==> src/rtl/ext_shift_pkg.sv <==
`default_nettype none
// ============================================================================
//  Module   : ext_shift_pkg
//  Purpose  : Shared mode encodings, snapshot FSM states and beat-count helper
//             for the multi-channel shift bank.
//  Revision : 1.0 - initial release
// ============================================================================
package ext_shift_pkg;

    // Datapath operating modes
    localparam logic [1:0] MODE_HOLD = 2'b00;
    localparam logic [1:0] MODE_SHL  = 2'b01;
    localparam logic [1:0] MODE_SHR  = 2'b10;
    localparam logic [1:0] MODE_LOAD = 2'b11;

    // Snapshot readout FSM states
    typedef enum logic [0:0] {
        ST_IDLE = 1'b0,
        ST_SEND = 1'b1
    } snap_state_t;

    // Number of readout beats needed to cover every channel bit
    function automatic int calc_nbeats(input int width, input int channels, input int scan_w);
        return (width * channels + scan_w - 1) / scan_w;
    endfunction

endpackage
`default_nettype wire

==> src/rtl/ext_snap_serializer.sv <==
`default_nettype none
// ============================================================================
//  Module   : ext_snap_serializer
//  Purpose  : Captures the full channel state into a shadow buffer on request
//             and streams it out as SCAN_W-bit valid/ready beats, low bits
//             first, with zero padding above the last real bit.
//  Revision : 1.0 - initial release
// ============================================================================
module ext_snap_serializer
    import ext_shift_pkg::*;
#(
    parameter int WIDTH    = 32,
    parameter int CHANNELS = 1,
    parameter int SCAN_W   = 32
) (
    input  logic                         clk,
    input  logic                         rst,
    input  logic                         snap_req,
    input  logic [CHANNELS*WIDTH-1:0]    snap_data,
    output logic                         snap_busy,
    output logic                         scan_valid,
    input  logic                         scan_ready,
    output logic [SCAN_W-1:0]            scan_data,
    output logic                         scan_last
);

    localparam int C_TOTAL  = WIDTH * CHANNELS;
    localparam int C_NBEATS = calc_nbeats(WIDTH, CHANNELS, SCAN_W);
    localparam int C_PAD_W  = C_NBEATS * SCAN_W;
    localparam int C_IDX_W  = (C_NBEATS > 1) ? $clog2(C_NBEATS) : 1;

    snap_state_t          r_state;
    snap_state_t          w_state_nxt;
    logic [C_IDX_W-1:0]   r_idx;
    logic [C_IDX_W-1:0]   w_idx_nxt;
    logic [C_PAD_W-1:0]   r_shadow;
    logic [C_PAD_W-1:0]   w_capture;
    logic                 w_capture_en;
    logic                 w_last;
    logic [SCAN_W-1:0]    w_beat;

    // Shadow is stored pre-padded so every beat is a plain slice
    always_comb begin
        w_capture                = '0;
        w_capture[C_TOTAL-1:0]   = snap_data;
    end

    // Beat select: pick the shadow slice addressed by the beat index
    always_comb begin
        w_beat = '0;
        for (int b = 0; b < C_NBEATS; b++) begin
            if (r_idx == C_IDX_W'(b)) begin
                w_beat = r_shadow[b*SCAN_W +: SCAN_W];
            end
        end
    end

    assign w_last = (r_idx == C_IDX_W'(C_NBEATS - 1));

    // Next-state logic; a request while sending is simply not looked at
    always_comb begin
        w_state_nxt  = r_state;
        w_idx_nxt    = r_idx;
        w_capture_en = 1'b0;
        case (r_state)
            ST_IDLE: begin
                if (snap_req) begin
                    w_state_nxt  = ST_SEND;
                    w_idx_nxt    = '0;
                    w_capture_en = 1'b1;
                end
            end
            ST_SEND: begin
                if (scan_ready) begin
                    if (w_last) begin
                        w_state_nxt = ST_IDLE;
                    end else begin
                        w_idx_nxt = r_idx + C_IDX_W'(1);
                    end
                end
            end
            default: w_state_nxt = ST_IDLE;
        endcase
    end

    // State, index and shadow registers
    always_ff @(posedge clk) begin
        if (rst) begin
            r_state  <= ST_IDLE;
            r_idx    <= '0;
            r_shadow <= '0;
        end else begin
            r_state <= w_state_nxt;
            r_idx   <= w_idx_nxt;
            if (w_capture_en) begin
                r_shadow <= w_capture;
            end
        end
    end

    // Outputs are decoded from registers only, so they hold under backpressure
    always_comb begin
        scan_valid = (r_state == ST_SEND);
        snap_busy  = (r_state == ST_SEND);
        scan_last  = (r_state == ST_SEND) && w_last;
        scan_data  = (r_state == ST_SEND) ? w_beat : '0;
    end

endmodule
`default_nettype wire

==> src/rtl/ext_shift_bank.sv <==
`default_nettype none
// ============================================================================
//  Module   : ext_shift_bank
//  Purpose  : CHANNELS independent WIDTH-bit shift registers (hold, shift
//             left, shift right, parallel load) with a non-stalling snapshot
//             readout port.
//  Revision : 1.0 - initial release
// ============================================================================
module ext_shift_bank
    import ext_shift_pkg::*;
#(
    parameter int WIDTH    = 32,
    parameter int CHANNELS = 1,
    parameter int SCAN_W   = 32
) (
    input  logic                         clk,
    input  logic                         rst,
    input  logic                         en,
    input  logic [1:0]                   mode,
    input  logic [CHANNELS-1:0]          din,
    input  logic [CHANNELS*WIDTH-1:0]    load_data,
    output logic [CHANNELS-1:0]          dout,
    output logic [CHANNELS*WIDTH-1:0]    data_q,
    input  logic                         snap_req,
    output logic                         snap_busy,
    output logic                         scan_valid,
    input  logic                         scan_ready,
    output logic [SCAN_W-1:0]            scan_data,
    output logic                         scan_last
);

    logic [WIDTH-1:0] w_ch [CHANNELS];

    generate
        for (genvar c = 0; c < CHANNELS; c++) begin : g_ch
            logic [WIDTH-1:0] r_reg;

            // Per-channel register with mode mux; en=0 freezes the channel
            always_ff @(posedge clk) begin
                if (rst) begin
                    r_reg <= '0;
                end else if (en) begin
                    case (mode)
                        MODE_SHL:  r_reg <= {r_reg[WIDTH-2:0], din[c]};
                        MODE_SHR:  r_reg <= {din[c], r_reg[WIDTH-1:1]};
                        MODE_LOAD: r_reg <= load_data[c*WIDTH +: WIDTH];
                        default:   r_reg <= r_reg;
                    endcase
                end
            end

            assign w_ch[c] = r_reg;
        end
    endgenerate

    // Pack channel registers onto the flat outputs
    always_comb begin
        data_q = '0;
        dout   = '0;
        for (int c = 0; c < CHANNELS; c++) begin
            data_q[c*WIDTH +: WIDTH] = w_ch[c];
            dout[c]                  = w_ch[c][WIDTH-1];
        end
    end

    // Snapshot sees the registered (pre-edge) state, so a shift on the
    // capture edge does not leak into the shadow
    ext_snap_serializer #(
        .WIDTH    (WIDTH),
        .CHANNELS (CHANNELS),
        .SCAN_W   (SCAN_W)
    ) u_serializer (
        .clk        (clk),
        .rst        (rst),
        .snap_req   (snap_req),
        .snap_data  (data_q),
        .snap_busy  (snap_busy),
        .scan_valid (scan_valid),
        .scan_ready (scan_ready),
        .scan_data  (scan_data),
        .scan_last  (scan_last)
    );

endmodule
`default_nettype wire

==> config.mk <==
export PLATFORM = ihp-sg13g2
export DESIGN_NAME = ext_shift_bank
export DESIGN_NICKNAME = d
export VERILOG_FILES = /design/src/rtl/ext_shift_pkg.sv /design/src/rtl/ext_snap_serializer.sv /design/src/rtl/ext_shift_bank.sv
export SDC_FILE = /design/constraint.sdc
export NUM_CORES = 1
export LEC_CHECK = 0
export BUFFER_PORTS_ARGS = -buffer_cell sg13g2_buf_2
export CAP_MARGIN = 25
export CORE_ASPECT_RATIO = 0.6
export CORE_MARGIN = 20
export CORE_UTILIZATION = 50
export CTS_CLUSTER_SIZE = 7
export DETAILED_ROUTE_END_ITERATION = 8
export HOLD_SLACK_MARGIN = 0.1
export PLACE_DENSITY_LB_ADDON = 0.2
export SLEW_MARGIN = 20
export SYNTH_ARGS = -nofsm -noshare
export SYNTH_HDL_FRONTEND = slang
export SYNTH_SLANG_ARGS = --single-unit
==> constraint.sdc <==
create_clock -name clk -period 2.2 [get_ports clk]
set_clock_uncertainty 0.05 [all_clocks]
set_input_delay 0.44 -clock clk [delete_from_list [all_inputs] [get_ports clk]]
set_output_delay 0.44 -clock clk [all_outputs]
set_load 0.005 [all_outputs]
==> ihp-sg13g2_excerpts/config.mk <==
# Some lines of ihp-sg13g2/config.mk
# A value set with ?= is a default, which the design's own settings replace.
export DONT_USE_CELLS += \
sg13g2_lgcp_1 \
sg13g2_sighold \
sg13g2_slgcp_1 \
sg13g2_dfrbp_2
export IO_PLACER_V ?= Metal2
export IO_PLACER_H ?= Metal3
export MIN_ROUTING_LAYER    ?= Metal2
export MAX_ROUTING_LAYER    ?= Metal5
==> ihp-sg13g2_excerpts/tech.lef <==
# Some lines of ihp-sg13g2/lef/sg13g2_tech.lef
LAYER Metal2
  TYPE ROUTING ;
  DIRECTION VERTICAL ;
  PITCH 0.48 ;
  WIDTH 0.20 ;
END Metal2
LAYER Metal3
  TYPE ROUTING ;
  DIRECTION HORIZONTAL ;
  PITCH 0.42 ;
  WIDTH 0.20 ;
END Metal3
LAYER Metal4
  TYPE ROUTING ;
  DIRECTION VERTICAL ;
  PITCH 0.48 ;
  WIDTH 0.20 ;
END Metal4
LAYER Metal5
  TYPE ROUTING ;
  DIRECTION HORIZONTAL ;
  PITCH 0.42 ;
  WIDTH 0.20 ;
END Metal5
# Some lines of ihp-sg13g2/lef/sg13g2_stdcell.lef
SITE CoreSite
  CLASS CORE ;
  SIZE 0.48 BY 3.78 ;
END CoreSite
==> ihp-sg13g2_excerpts/setRC.tcl <==
# Some lines of ihp-sg13g2/setRC.tcl
# Resistance in kohm and capacitance in pF, per um of wire. Final timing uses extracted values instead.
set_layer_rc -layer Metal2 -resistance 2.53519E-03 -capacitance 1.69121E-04
set_layer_rc -layer Metal3 -resistance 1.54329E-03 -capacitance 1.82832E-04
set_layer_rc -layer Metal4 -resistance 6.31424E-04 -capacitance 1.66454E-04
set_layer_rc -layer Metal5 -resistance 6.84051E-04 -capacitance 8.57431E-05
set_wire_rc -signal -resistance 2.07259E-03 -capacitance 1.73072E-04
set_wire_rc -clock -resistance 2.48603E-03 -capacitance 1.44812E-04
==> ihp-sg13g2_excerpts/cells.lib <==
/* An excerpt, not the whole library; the values are those that the flow read. It holds, for a
   selection of cell families, the type with the most total area after synthesis of the first run.
   Some cells of the worst setup path after synthesis of the first run are included. Delay tables
   are given for some arcs of that path. Other cells, attributes and tables are omitted. */
/* ihp-sg13g2/lib/sg13g2_stdcell_typ_1p20V_25C.lib */
library (sg13g2_stdcell_typ_1p20V_25C) {
  delay_model : table_lookup;
  capacitive_load_unit (1,pf);
  leakage_power_unit : "1pW";
  time_unit : "1ns";
  voltage_unit : "1V";
  nom_temperature : 25;
  nom_voltage : 1.2;
  operating_conditions (sg13g2_stdcell_typ_1p20V_25C) {
    process : 1;
    temperature : 25;
    voltage : 1.2;
  }
  lu_table_template (TIMING_DELAY_7x7ds1) {
    variable_1 : input_net_transition;
    variable_2 : total_output_net_capacitance;
  }
  cell (sg13g2_buf_8) {
    area : 23.5872;
    pin (X) {
      direction : "output";
      function : "A";
      timing () {
        related_pin : "A";
        timing_sense : positive_unate;
        timing_type : combinational;
        cell_fall (TIMING_DELAY_7x7ds1) {
          index_1 ("0.0186, 0.0966, 0.174, 0.3294, 0.6408, 1.263, 2.5074");
          index_2 ("0.001, 0.1872, 0.312, 0.5184, 0.864, 1.44, 2.4");
          values ( \
            "0.0630408, 0.128584, 0.164302, 0.222447, 0.319423, 0.480942, 0.749679", \
            "0.100198, 0.166951, 0.202729, 0.260967, 0.357986, 0.519298, 0.787991", \
            "0.124937, 0.193854, 0.229647, 0.287936, 0.384826, 0.546217, 0.814808", \
            "0.160674, 0.234479, 0.270332, 0.328381, 0.425315, 0.58644, 0.855168", \
            "0.209615, 0.292884, 0.329405, 0.386781, 0.483137, 0.643491, 0.912004", \
            "0.270826, 0.368124, 0.405768, 0.465241, 0.5607, 0.720198, 0.98756", \
            "0.347584, 0.465706, 0.509064, 0.569767, 0.666411, 0.82741, 1.09411" \
          );
        }
      }
    }
    pin (A) {
      direction : "input";
      capacitance : 0.00856578;
    }
  }
  cell (sg13g2_dfrbpq_1) {
    area : 48.9888;
    cell_leakage_power : 510.516;
    pin (Q) {
      direction : "output";
      function : "IQ";
    }
    pin (CLK) {
      direction : "input";
      capacitance : 0.00276968;
    }
    pin (D) {
      direction : "input";
      capacitance : 0.00141962;
    }
    pin (RESET_B) {
      direction : "input";
      capacitance : 0.00508666;
    }
    ff (IQ,IQN) {
      clear : "RESET_B'";
      clocked_on : "CLK";
      next_state : "D";
    }
  }
  cell (sg13g2_mux2_1) {
    area : 18.144;
    cell_leakage_power : 246.339;
    pin (X) {
      direction : "output";
      function : "(!S*A0)+(S*A1)";
    }
    pin (A0) {
      direction : "input";
      capacitance : 0.00278055;
    }
    pin (A1) {
      direction : "input";
      capacitance : 0.00288461;
    }
    pin (S) {
      direction : "input";
      capacitance : 0.00505031;
    }
  }
  cell (sg13g2_nand2_1) {
    area : 7.2576;
    cell_leakage_power : 81.2456;
    pin (Y) {
      direction : "output";
      function : "!(A*B)";
    }
    pin (A) {
      direction : "input";
      capacitance : 0.00288593;
    }
    pin (B) {
      direction : "input";
      capacitance : 0.00297812;
    }
  }
  cell (sg13g2_nor2b_2) {
    area : 12.7008;
    pin (Y) {
      direction : "output";
      function : "!(A+!B_N)";
      timing () {
        related_pin : "B_N";
        timing_sense : positive_unate;
        timing_type : combinational;
        cell_rise (TIMING_DELAY_7x7ds1) {
          index_1 ("0.0186, 0.0966, 0.174, 0.3294, 0.6408, 1.263, 2.5074");
          index_2 ("0.001, 0.0468, 0.078, 0.1296, 0.216, 0.36, 0.6");
          values ( \
            "0.0785573, 0.213982, 0.30378, 0.452294, 0.700361, 1.11411, 1.80351", \
            "0.116584, 0.252127, 0.34221, 0.490906, 0.739416, 1.15316, 1.84362", \
            "0.14183, 0.278166, 0.368214, 0.51686, 0.765546, 1.17908, 1.86885", \
            "0.178896, 0.316831, 0.406917, 0.555457, 0.803968, 1.21797, 1.90772", \
            "0.230183, 0.372619, 0.462722, 0.611102, 0.859727, 1.27363, 1.96328", \
            "0.299348, 0.451771, 0.541562, 0.690273, 0.938432, 1.35275, 2.04218", \
            "0.39223, 0.563752, 0.653312, 0.801278, 1.05065, 1.46385, 2.15312" \
          );
        }
      }
    }
    pin (A) {
      direction : "input";
      capacitance : 0.00567165;
    }
    pin (B_N) {
      direction : "input";
      capacitance : 0.00268047;
    }
  }
  cell (sg13g2_nor4_2) {
    area : 21.7728;
    cell_leakage_power : 199.535;
    pin (Y) {
      direction : "output";
      function : "!(A+B+C+D)";
    }
    pin (A) {
      direction : "input";
      capacitance : 0.00575888;
    }
    pin (B) {
      direction : "input";
      capacitance : 0.00571716;
    }
    pin (C) {
      direction : "input";
      capacitance : 0.00567206;
    }
    pin (D) {
      direction : "input";
      capacitance : 0.00553397;
    }
  }
  cell (sg13g2_o21ai_1) {
    area : 9.072;
    pin (Y) {
      direction : "output";
      function : "!((A1+A2)*B1)";
      timing () {
        related_pin : "A2";
        timing_sense : negative_unate;
        timing_type : combinational;
        cell_rise (TIMING_DELAY_7x7ds1) {
          index_1 ("0.0186, 0.0966, 0.174, 0.3294, 0.6408, 1.263, 2.5074");
          index_2 ("0.001, 0.0234, 0.039, 0.0648, 0.108, 0.18, 0.3");
          values ( \
            "0.0584838, 0.216364, 0.323736, 0.501108, 0.797254, 1.29094, 2.11355", \
            "0.0878974, 0.251992, 0.359716, 0.537206, 0.834034, 1.32767, 2.1505", \
            "0.108542, 0.286795, 0.394957, 0.572486, 0.869307, 1.3633, 2.186", \
            "0.138326, 0.351492, 0.466028, 0.646014, 0.942668, 1.43697, 2.25916", \
            "0.182284, 0.454787, 0.590403, 0.787454, 1.09313, 1.58775, 2.4096", \
            "0.246029, 0.602823, 0.773941, 1.01491, 1.36082, 1.8818, 2.7062", \
            "0.341258, 0.812032, 1.03885, 1.34698, 1.78162, 2.39048, 3.28783" \
          );
        }
      }
    }
    pin (A1) {
      direction : "input";
      capacitance : 0.00337155;
    }
    pin (A2) {
      direction : "input";
      capacitance : 0.0033406;
    }
    pin (B1) {
      direction : "input";
      capacitance : 0.00320963;
    }
  }
}
### After elaboration in Yosys (flattened, before gate mapping)

Cells that the tools add are included.

* output and inout port bits: 68
* flip-flop bits (word level): 66
* input port bits: 40
* word-level logic and storage cells: 28

* reduce and logical (&&, ||, !) cells: 4
* add/subtract/negate cells: 1
* bitwise logic cells: 2
* mux-type cells: 12
* equality and inequality tests: 5

Operator list (count)
* $pmux 32 s3: 1
* $mux 32: 2
* $mux 1: 7
* $eq 2x2->1 const B: 2
* $ne 2x2->1 const B: 2
* $pmux 1 s2: 2
* $reduce_and 2->1: 2
* $reduce_bool 3->1: 1
* $eq 2x1->1 const B: 1
* $not 1->1: 2
* $add 1x1->1 const B: 1
* $logic_and 1x1->1: 1

### Depth between registers and ports, before layout

Gate-level depths: netlist of the first run.

* depth in word-level cells: 4
* depth in mapped cells: 6

### By module

From an unflattened synthesis of the first run, not the netlist that was laid out.

* cell total of the unflattened synthesis: 398
* area, all modules: 6863.9 um^2

By module, submodules not included
* ext_shift_bank: seq. area each 1567.6 um^2, area each 3460.1 um^2, cells each 215, times used 1
* ext_snap_serializer: seq. area each 1616.6 um^2, area each 3403.8 um^2, cells each 183, times used 1

### Least setup slack after synthesis of the first run

Ideal clock, no wire load.

* path type: in2reg
* start: input port mode[0]
* end: register g_ch[0].r_reg[13], in the netlist data_q[13]
* arrival time: 958 ps
* setup slack: 1059 ps
* data required time: 2017 ps
* stages: 5
* buffers on the path: 2
* cell sequence: buf_8 -> o21ai_1 -> buf_2 -> nor2b_2 -> nor4_2

* cells in the longest elaborated chain, start to end: 3
* elaborated cells between the ends (all ways): 6

Ends and longest elaborated chain
* start: declaration: line ext_shift_bank.sv:19 `input logic [1:0] mode,`
* $eq 2x2->1 / $eq 2x1->1 (equally long branches): line ext_shift_bank.sv:43 `case (mode)`
* $reduce_bool 3->1 (no source line)
* $reduce_and 2->1 (no source line)
* end signal: assignment: line ext_shift_bank.sv:44 `MODE_SHL: r_reg <= {r_reg[WIDTH-2:0], din[c]};`
* end signal: assignment: line ext_shift_bank.sv:45 `MODE_SHR: r_reg <= {din[c], r_reg[WIDTH-1:1]};`
* end signal: assignment: line ext_shift_bank.sv:46 `MODE_LOAD: r_reg <= load_data[c*WIDTH +: WIDTH];`
* end: declaration: line ext_shift_bank.sv:36 `logic [WIDTH-1:0] r_reg;`

Several ways; a longest one is shown, not always the timed one.
A chain may end at the register's enable or synchronous reset.

### Worst setup path in the final report of the first run

* start: register u_serializer.r_state, in the netlist u_serializer.scan_valid
* end: output port scan_data[16]

* cells in the longest elaborated chain, start to end: 1

Ends and longest elaborated chain
* start: declaration: line ext_snap_serializer.sv:32 `snap_state_t r_state;`
* start signal: assignment: line ext_snap_serializer.sv:93 `r_state <= w_state_nxt;`
* $mux 32: line ext_snap_serializer.sv:106 `scan_data = (r_state == ST_SEND) ? w_beat : '0;`
* end: declaration: line ext_shift_bank.sv:28 `output logic [SCAN_W-1:0] scan_data,`

No other way between the ends.

### The excerpt's cells in the synthesized netlist of the first run

Cells by type
* dfrbpq_1: count 65, total area 3184.3 um^2
* nor4_2: count 30, total area 653.2 um^2
* mux2_1: count 32, total area 580.6 um^2
* nand2_1: count 65, total area 471.7 um^2
* nor2b_2: count 31, total area 393.7 um^2
* buf_8: count 1, total area 23.6 um^2
* o21ai_1: count 1, total area 9.1 um^2
* other types (10): count 171, total area 1398.9 um^2
* total: count 396, total area 6715.1 um^2

### Slew, load and delay along the worst setup path after synthesis of the first run

Ideal clock, no wire load.

* path type: in2reg
* input arrival: 0.4400 ns

Arcs
* buf_8: arc A->X, edges fall->fall, input transition 0.0000 ns, fanout 7, output load 0.0238 pF, arc delay 0.0622 ns
* o21ai_1: arc A2->Y, edges fall->rise, input transition 0.0239 ns, fanout 5, output load 0.0126 pF, arc delay 0.1423 ns
* buf_2: arc A->X, edges rise->rise, input transition 0.1586 ns, fanout 10, output load 0.0272 pF, arc delay 0.1544 ns
* nor2b_2: arc B_N->Y, edges rise->rise, input transition 0.0697 ns, fanout 1, output load 0.0057 pF, arc delay 0.1174 ns
* nor4_2: arc B->Y, edges rise->fall, input transition 0.0503 ns, fanout 1, output load 0.0014 pF, arc delay 0.0420 ns

* arrival time: 0.9582 ns
* data required time: 2.0170 ns
* setup slack: 1.0587 ns

==> impl_metrics.tcl, run 1 <==
set metrics [dict create \
    status "finished, violations left" \
    violations "max-fanout violations" \
    p_leak_nw 307 \
    vdd_drop_max_v 0.0106 \
    area_growth_pct 34.3 \
    taps 0 \
    finalWirelength_um 15400 \
    rsz0062_at_grt "no" \
    drcViolationCount 0 \
    grt_max_degree 17 \
    die_x_um 190 \
    clock.fmax_mhz 635 \
    start_kind "flop" \
    insertion_delay_ns 0.29 \
    critPathCaptureType "primary output" \
    maxSlewViolCount 0 \
    vias 3185 \
    cts_setup_buffers 0 \
    n_antenna_cell 0 \
    die_y_um 130 \
    path_class "reg -> out" \
    yosys-top-cells-area "dfrbpq_1, nor4_2, mux2_1" \
    drive_above_1_share_pct 30.9 \
    post-route-min-period_ns 1.58 \
    post-place-ws_ns 0.626 \
    synth_top_area_share_pct 47.4 \
    fin_setup_tns_ns 0 \
    cts_htree_levels 4 \
    hold_viol 0 \
    grt_pass1_wl_um 23800 \
    cts.sinks 65 \
    ys_warn_count 1 \
    synthesis.area_um2 6720 \
    fin_nets 635 \
    p_clk_share_pct 43.2 \
    dp_hpwl_um 12100 \
    place_inst 576 \
    drt_iter0_markers 130 \
    routed_via_density 5.24 \
    seq_area_um2 3180 \
    timing.hold.ws_ns 0.248 \
    maxCapViolations 0 \
    power.share.sequential_pct 48.2 \
    antenna_left 0 \
    switchingPower_uw 659 \
    dr.pass1.iters 4 \
    finalSetupViolCount 0 \
    synth.distinct_cells 17 \
    io_buffers 107 \
    antenna_found_initial 0 \
    ctsHoldBuffers 0 \
    drv_fanout 1 \
    switching_share_pct 18.3 \
    ys_ff_latch 65 \
    synth_top_cell_by_area "dfrbpq_1" \
    gp_congestion 0.527 \
    hold_path.class "reg -> reg" \
    seq_area_frac_synth_pct 47.4 \
    core_area_um2 13000 \
    clock_path_buffers 2 \
    clk_pin_slew_worst_paths_ns 0.03 \
    powerDensity_nw_per_um2 400 \
    avgSynthCellArea_um2 17.0 \
    design_area_um2 9020 \
    combPwrFrac_pct 8.6 \
    wl_per_cell_um 25.3 \
    crit_arrival_ns 1.09 \
    utilization_pct 69.5 \
    die-area_um2 24600 \
    gr-total-overflow 0 \
    io_pins 108 \
    maxSlewHeadroom_pct 87.3 \
    start_util_pct 51.7 \
    cts_root_buf "buf_8" \
    grt_pass1_vias 3491 \
    cts_buffers 17 \
    placed_area_um2 8180 \
    cts_tree "built" \
    p_int_mw 2.95 \
    setup_ws_ns 0.624 \
    instances_no_fill 608 \
    tightest_slew_ns 0.319 \
    worstPathRequired_ns 1.71 \
    rows 23 \
    p_total_mw 3.61 \
    syn_inst 396 \
    grt_use_total_pct 8.46 \
    period_share_pct 71.6 \
    cp_max_fo 8 \
    ctsResizeCount 0 \
    n_fill_cell 633 \
    multi_input_area_um2 3230 \
]
-- synth_stat cells --
master	instances
a21oi_1	33
and2_1	32
buf_1	23
buf_2	11
buf_8	1
dfrbpq_1	65
mux2_1	32
nand2_1	65
nand2b_1	2
nand3b_1	1
nor2_1	64
nor2b_1	2
nor2b_2	31
nor4_1	2
nor4_2	30
o21ai_1	1
tiehi	1
-- critical path, stage by stage, from the launching register on --
cell	delay (ns)
dfrbpq_1	0.20
buf_1	0.17
buf_1	0.20
and2_1	0.14
buf_2	0.08
-- area by class of cell --
type / instances / share of cell area [%]
tie cells: 65 / 5.23
flip-flops and latches: 65 / 35.3
repair buffers: 151 / 14.4
multi-input cells: 295 / 35.9
clock inverters: 15 / 0.906
clock buffers: 17 / 8.31
-- worst paths after layout --
check	endpoint	cells past startpoint	slack [ns]	startpoint
worst max register to register	u_serializer.r_shadow[16]$_SDFFE_PP0P_	6	0.91	u_serializer.scan_valid$_SDFF_PP0_
worst max-delay path	scan_data[16]	4	0.62	u_serializer.scan_valid$_SDFF_PP0_
worst min-delay path	u_serializer.r_shadow[7]$_SDFFE_PP0P_	2	0.25	u_serializer.r_shadow[7]$_SDFFE_PP0P_
worst min register to register	u_serializer.r_shadow[7]$_SDFFE_PP0P_	2	0.25	u_serializer.r_shadow[7]$_SDFFE_PP0P_
-- placed cells by master, fill, tap and decap left out --
| master | synthesis | final |
|---|---|---|
| nor4_1 | 2 | 2 |
| nor2b_1 | 2 | 2 |
| buf_16 | 0 | 16 |
| buf_2 | 11 | 110 |
| buf_8 | 1 | 1 |
| mux2_1 | 32 | 32 |
| inv_1 | 0 | 15 |
| nor4_2 | 30 | 30 |
| dfrbpq_1 | 65 | 65 |
| nand2b_1 | 2 | 2 |
| nor2_1 | 64 | 64 |
| nand2_1 | 65 | 65 |
| tiehi | 1 | 65 |
| and2_1 | 32 | 32 |
| nor2b_2 | 31 | 31 |
| buf_1 | 23 | 41 |
| a21oi_1 | 33 | 33 |
| o21ai_1 | 1 | 1 |
| nand3b_1 | 1 | 1 |
-- flip-flops by register name, indices dropped and copies added, names as in the netlist --
name	count
data_q	32
u_serializer.r_shadow	32
u_serializer.scan_valid	1
-- kinds of logic after synthesis --
logic type / Yosys count / synth area share [%]
AND/OR/NAND/NOR: 229 / 34.9
flip-flops: 65 / 47.4
buffers and inverters: 35 / 4.32
AO/OA/AOI/OAI: 34 / 4.59
multiplexers: 32 / 8.65
other: 1 / 0.108
-- layer usage --
layer / up-vias / wire length, um / GRT usage, %
Metal2: 1438 / 8090 / 20.3
Metal5: - / 0 / 0
Metal4: 0 / 237 / 0
Metal3: 40 / 7060 / 14.2
Metal1: 1707 / - / -
-- power by group through the flow --
| stage | registers [mW] | logic (mW) | clock network, mW |
|---|---|---|---|
| 2_1_floorplan | 1.73 | 0.203 | 0 |
| 3_3_place_gp | 1.75 | 0.301 | 0 |
| 3_5_place_dp | 1.75 | 0.309 | 0 |
| 4_1_cts | 1.74 | 0.312 | 1.57 |
| 5_1_grt | 1.75 | 0.341 | 1.62 |
| 6_report | 1.74 | 0.311 | 1.56 |
Power figures use the tool's default switching activity.
==> inputs of run 2 (changes only) <==
- clock period: 2.2 -> 1.5 ns (I/O delays scaled with it)
==> impl_metrics.tcl, run 2 (same netlist as run 1, synthesis figures left out) <==
set metrics [dict create \
    antenna_found_initial 0 \
    hold_viol 0 \
    r2r_slack_ns 0.35 \
    clock.fmax_mhz 732 \
    reg2reg_to "u_serializer.r_shadow[6]$_SDFFE_PP0P_" \
    maxCapViolations 0 \
    switchingPower_uw 974 \
    start_util_pct 51.7 \
    p_clk_share_pct 43.2 \
    switching_share_pct 18.4 \
    rows 23 \
    taps 0 \
    clock_path_buffers 2 \
    core_area_um2 13000 \
    status "finished, violations left" \
    cts_setup_buffers 0 \
    cp_max_fo 8 \
    die_x_um 190 \
    period_share_pct 91.1 \
    powerDensity_nw_per_um2 585 \
    finalWirelength_um 15500 \
    design_area_um2 9060 \
    power.share.sequential_pct 48.1 \
    cts_buffers 17 \
    grt_use_total_pct 8.62 \
    io_buffers 107 \
    rsz0062_at_grt "no" \
    violations "max-fanout violations" \
    dp_hpwl_um 12100 \
    post-route-min-period_ns 1.37 \
    insertion_delay_ns 0.29 \
    drv_fanout 1 \
    min_to "data_q[0]$_SDFFE_PP0P_" \
    placed_area_um2 8220 \
    gp_congestion 0.529 \
    cp_num_buf_inv 3 \
    antenna_left 0 \
    drive_above_1_share_pct 31.1 \
    gr-total-overflow 0 \
    combPwrFrac_pct 8.7 \
    worstHoldStart "din" \
    fin_nets 638 \
    die_y_um 130 \
    clk_pin_slew_worst_paths_ns 0.03 \
    p_leak_nw 302 \
    area_growth_pct 34.9 \
    start_kind "flop" \
    io_pins 108 \
    dr.pass1.iters 4 \
    cts_htree_levels 4 \
    path_class "reg -> out" \
    p_int_mw 4.33 \
    grt_pass1_wl_um 24000 \
    cts_root_buf "buf_8" \
    slowest_delay_ns 0.23 \
    timing.critical_path.mode_cell "buf_1" \
    crit_chain "buf_1 -> buf_1 -> and2_1 -> buf_2" \
    final_common_cell "buf_2" \
    cts.sinks 65 \
    maxSlewHeadroom_pct 90.6 \
    hold_path_depth 3 \
    hold_path.class "in -> reg" \
    cp_slowest_cell "dfrbpq_2" \
    r2r-start "u_serializer.scan_valid$_SDFF_PP0_" \
    fin_setup_tns_ns 0 \
    ctsResizeCount 0 \
    critPathCaptureType "primary output" \
    wl_per_cell_um 25.3 \
    drcViolationCount 0 \
    drt_iter0_markers 174 \
    finalSetupViolCount 0 \
    r2r_cells 5 \
    vias 3256 \
    grt_pass1_vias 3544 \
    maxSlewViolCount 0 \
    vdd_drop_max_v 0.00637 \
    tightest_slew_ns 0.236 \
    die-area_um2 24600 \
    grt_max_degree 17 \
    worstPathRequired_ns 1.15 \
    final_cell_mix "buf_2, nand2_1, tiehi, nor2_1, dfrbpq_1" \
    cts_tree "built" \
    n_antenna_cell 0 \
    ctsHoldBuffers 0 \
    path_delay_family "buffers and inverters" \
    routed_via_density 5.33 \
    crit_arrival_ns 1.02 \
]
-- run 2: cell count changes in the layout (fill, tap and decap cells not counted), sizes merged --
cell,previous run,this run
buf,168,171
-- run 2: per-stage QoR --
step	instances	hold slack, ns	setup WS, ns	utilization [%]	power [mW]
floorplan	460	0.227	0.499	-	2.84
global placement	579	0.236	0.206	63.4	3.01
detailed placement	579	0.239	0.150	63.4	3.03
CTS	611	0.158	0.0167	69.8	5.34
global route	611	0.151	0.0416	69.8	5.47
finish	611	0.158	0.133	69.8	5.30
-- run 2: cell type report --
class	instances	area, um^2
clock inverters	15	81.6
clock buffers	17	749
flip-flops and latches	65	3190
fillers	648	3920
repair buffers	154	1330
multi-input cells	295	3230
tie cells	65	472
-- run 2: worst max-delay path by stage --
stage | from | to | cells after the start
after CTS | u_serializer.scan_valid$_SDFF_PP0_ | scan_data[22] | 4
after global placement | mode[0] | data_q[9]$_SDFFE_PP0P_ | 6
after detailed placement | mode[0] | data_q[4]$_SDFFE_PP0P_ | 6
final | u_serializer.scan_valid$_SDFF_PP0_ | scan_data[22] | 4
after global routing | u_serializer.scan_valid$_SDFF_PP0_ | scan_data[22] | 4
after floorplan | mode[0] | data_q[13]$_SDFFE_PP0P_ | 5
-- run 2: worst reg2reg max path: stages, from the launching register on --
cell and delay (ns):
dfrbpq_2 0.23, buf_1 0.16, nand2b_1 0.20, buf_1 0.20
nand2_1 0.09, a21oi_1 0.09
-- run 2: per-layer routing --
metal	vias to the layer above	wire length (um)	GRT usage (%)	part of all wire (%)
Metal1	1713	-	-	-
Metal2	1498	7970	20.6	51
Metal3	45	7220	14.5	47
Metal4	0	293	0	1.9
Metal5	-	0	0	0
-- run 2: power by group through the flow --
stage,registers (mW),clock network (mW),logic [mW]
after global routing,2.56,2.40,0.505
final,2.55,2.29,0.462
after CTS,2.55,2.32,0.461
after global placement,2.56,0,0.446
after detailed placement,2.57,0,0.458
after floorplan,2.54,0,0.297
==> inputs of run 3 (changes only) <==
- CORE_UTILIZATION: 50 -> 25
==> impl_metrics.tcl, run 3 (same netlist as run 1, synthesis figures left out) <==
set metrics [dict create \
    hold_path.class "in -> reg" \
    path_class "reg -> out" \
    worstPathRequired_ns 1.15 \
    finalSetupViolCount 0 \
    setup_ws_ns 0.141 \
    r2r-start "u_serializer.scan_valid$_SDFF_PP0_" \
    utilization_pct 35.6 \
    gr-total-overflow 0 \
    grt_use_total_pct 5.49 \
    io_buffers 107 \
    cp-startpoint "u_serializer.scan_valid$_SDFF_PP0_" \
    period_share_pct 90.6 \
    grt_pass1_vias 3563 \
    vdd_drop_max_v 0.00491 \
    die_x_um 252 \
    wl_metal4_um 92 \
    routed_via_density 5.12 \
    cts_tree "built" \
    maxSlewHeadroom_pct 89.7 \
    drv_fanout 1 \
    cts_htree_levels 4 \
    taps 0 \
    p_leak_nw 1070 \
    finalWirelength_um 17100 \
    crit_arrival_ns 1.01 \
    powerDensity_nw_per_um2 585 \
    cts_setup_buffers 0 \
    critPathCaptureType "primary output" \
    dp_hpwl_um 13700 \
    antenna_left 0 \
    maxCapViolations 0 \
    start_util_pct 26.3 \
    area_growth_pct 35.5 \
    wl_metal2_um 8500 \
    final_common_cell "buf_2" \
    vias 3130 \
    tightest_slew_ns 0.258 \
    place_inst 579 \
    critPathCapture "scan_data[16]" \
    timing.hold.ws_ns 0.164 \
    n_antenna_cell 0 \
    drive_above_1_share_pct 32.1 \
    clock_path_buffers 2 \
    die_y_um 167 \
    drcViolationCount 0 \
    wl_per_cell_um 28.0 \
    insertion_delay_ns 0.29 \
    grt_max_degree 17 \
    gp_congestion 0.506 \
    core_area_um2 25500 \
    rsz0062_at_grt "no" \
    antenna_found_initial 0 \
    r2r_slack_ns 0.40 \
    final_cell_mix "buf_2, nand2_1, tiehi, nor2_1, dfrbpq_1" \
    fin_setup_tns_ns 0 \
    fin_nets 638 \
    cts_buffers 17 \
    status "finished, violations left" \
    start_kind "flop" \
    ctsHoldBuffers 0 \
    dr.pass1.iters 4 \
    clock.fmax_mhz 736 \
    instances_no_fill 611 \
    cts_root_buf "buf_8" \
    violations "max-fanout violations" \
    die-area_um2 42000 \
    post-route-min-period_ns 1.36 \
    drt_iter0_markers 88 \
    clk_pin_slew_worst_paths_ns 0.03 \
    rows 32 \
    hold_viol 0 \
    reg2reg_to "u_serializer.r_shadow[15]$_SDFFE_PP0P_" \
    post-place-ws_ns 0.216 \
    grt_pass1_wl_um 25600 \
    io_pins 108 \
    r2r_cells 5 \
    ctsResizeCount 1 \
    cp_max_fo 8 \
    metal3_length_um 8510 \
    cts.sinks 65 \
    maxSlewViolCount 0 \
]
-- run 3: cell count changes in the layout (fill, tap and decap cells not counted) --
| cell | change |
|---|---|
| buf_1 | -6 |
| buf_2 | +2 |
| buf_4 | +3 |
| buf_8 | +1 |
-- run 3: routing by layer --
layer / GRT usage [%] / part of all wire [%]
Metal3: 10.1 / 50
Metal4: 0 / 0.54
Metal2: 12.1 / 50
Metal5: 0 / 0
-- run 3: area by class of cell --
type / count / area (um^2)
Fill cell: 1682 / 16400
Multi-Input combinational cell: 295 / 3230
Sequential cell: 65 / 3190
Timing Repair Buffer: 154 / 1380
Clock buffer: 17 / 749
Tie cell: 65 / 472
Clock inverter: 15 / 81.6
-- run 3: power breakdown --
part | internal (mW) | switching [mW] | total, mW
logic | 0.240 | 0.229 | 0.469
clock network | 1.62 | 0.678 | 2.30
registers | 2.47 | 0.0823 | 2.55
-- run 3: worst max-delay path: stages, from the launching register on --
cell and delay, ns:
dfrbpq_2 0.26, buf_1 0.20, and2_1 0.16, buf_2 0.09
-- run 3: stage by stage --
stage	total power, mW	area, um^2
3_3_place_gp	3.05	8260
6_report	5.32	9100
4_1_cts	5.39	9100
3_5_place_dp	3.05	8260
2_1_floorplan	2.84	7180
5_1_grt	5.52	9100
-- run 3: how the worst min path moves through the flow --
stage | from | to | slack [ns] | depth (start not counted)
2_1_floorplan | u_serializer.r_shadow[0]$_SDFFE_PP0P_ | u_serializer.r_shadow[0]$_SDFFE_PP0P_ | 0.23 | 2
3_3_place_gp | u_serializer.r_shadow[13]$_SDFFE_PP0P_ | u_serializer.r_shadow[13]$_SDFFE_PP0P_ | 0.23 | 2
3_5_place_dp | u_serializer.r_shadow[28]$_SDFFE_PP0P_ | u_serializer.r_shadow[28]$_SDFFE_PP0P_ | 0.24 | 2
4_1_cts | scan_ready | u_serializer.scan_valid$_SDFF_PP0_ | 0.14 | 3
5_1_grt | scan_ready | u_serializer.scan_valid$_SDFF_PP0_ | 0.16 | 3
6_report | scan_ready | u_serializer.scan_valid$_SDFF_PP0_ | 0.16 | 3
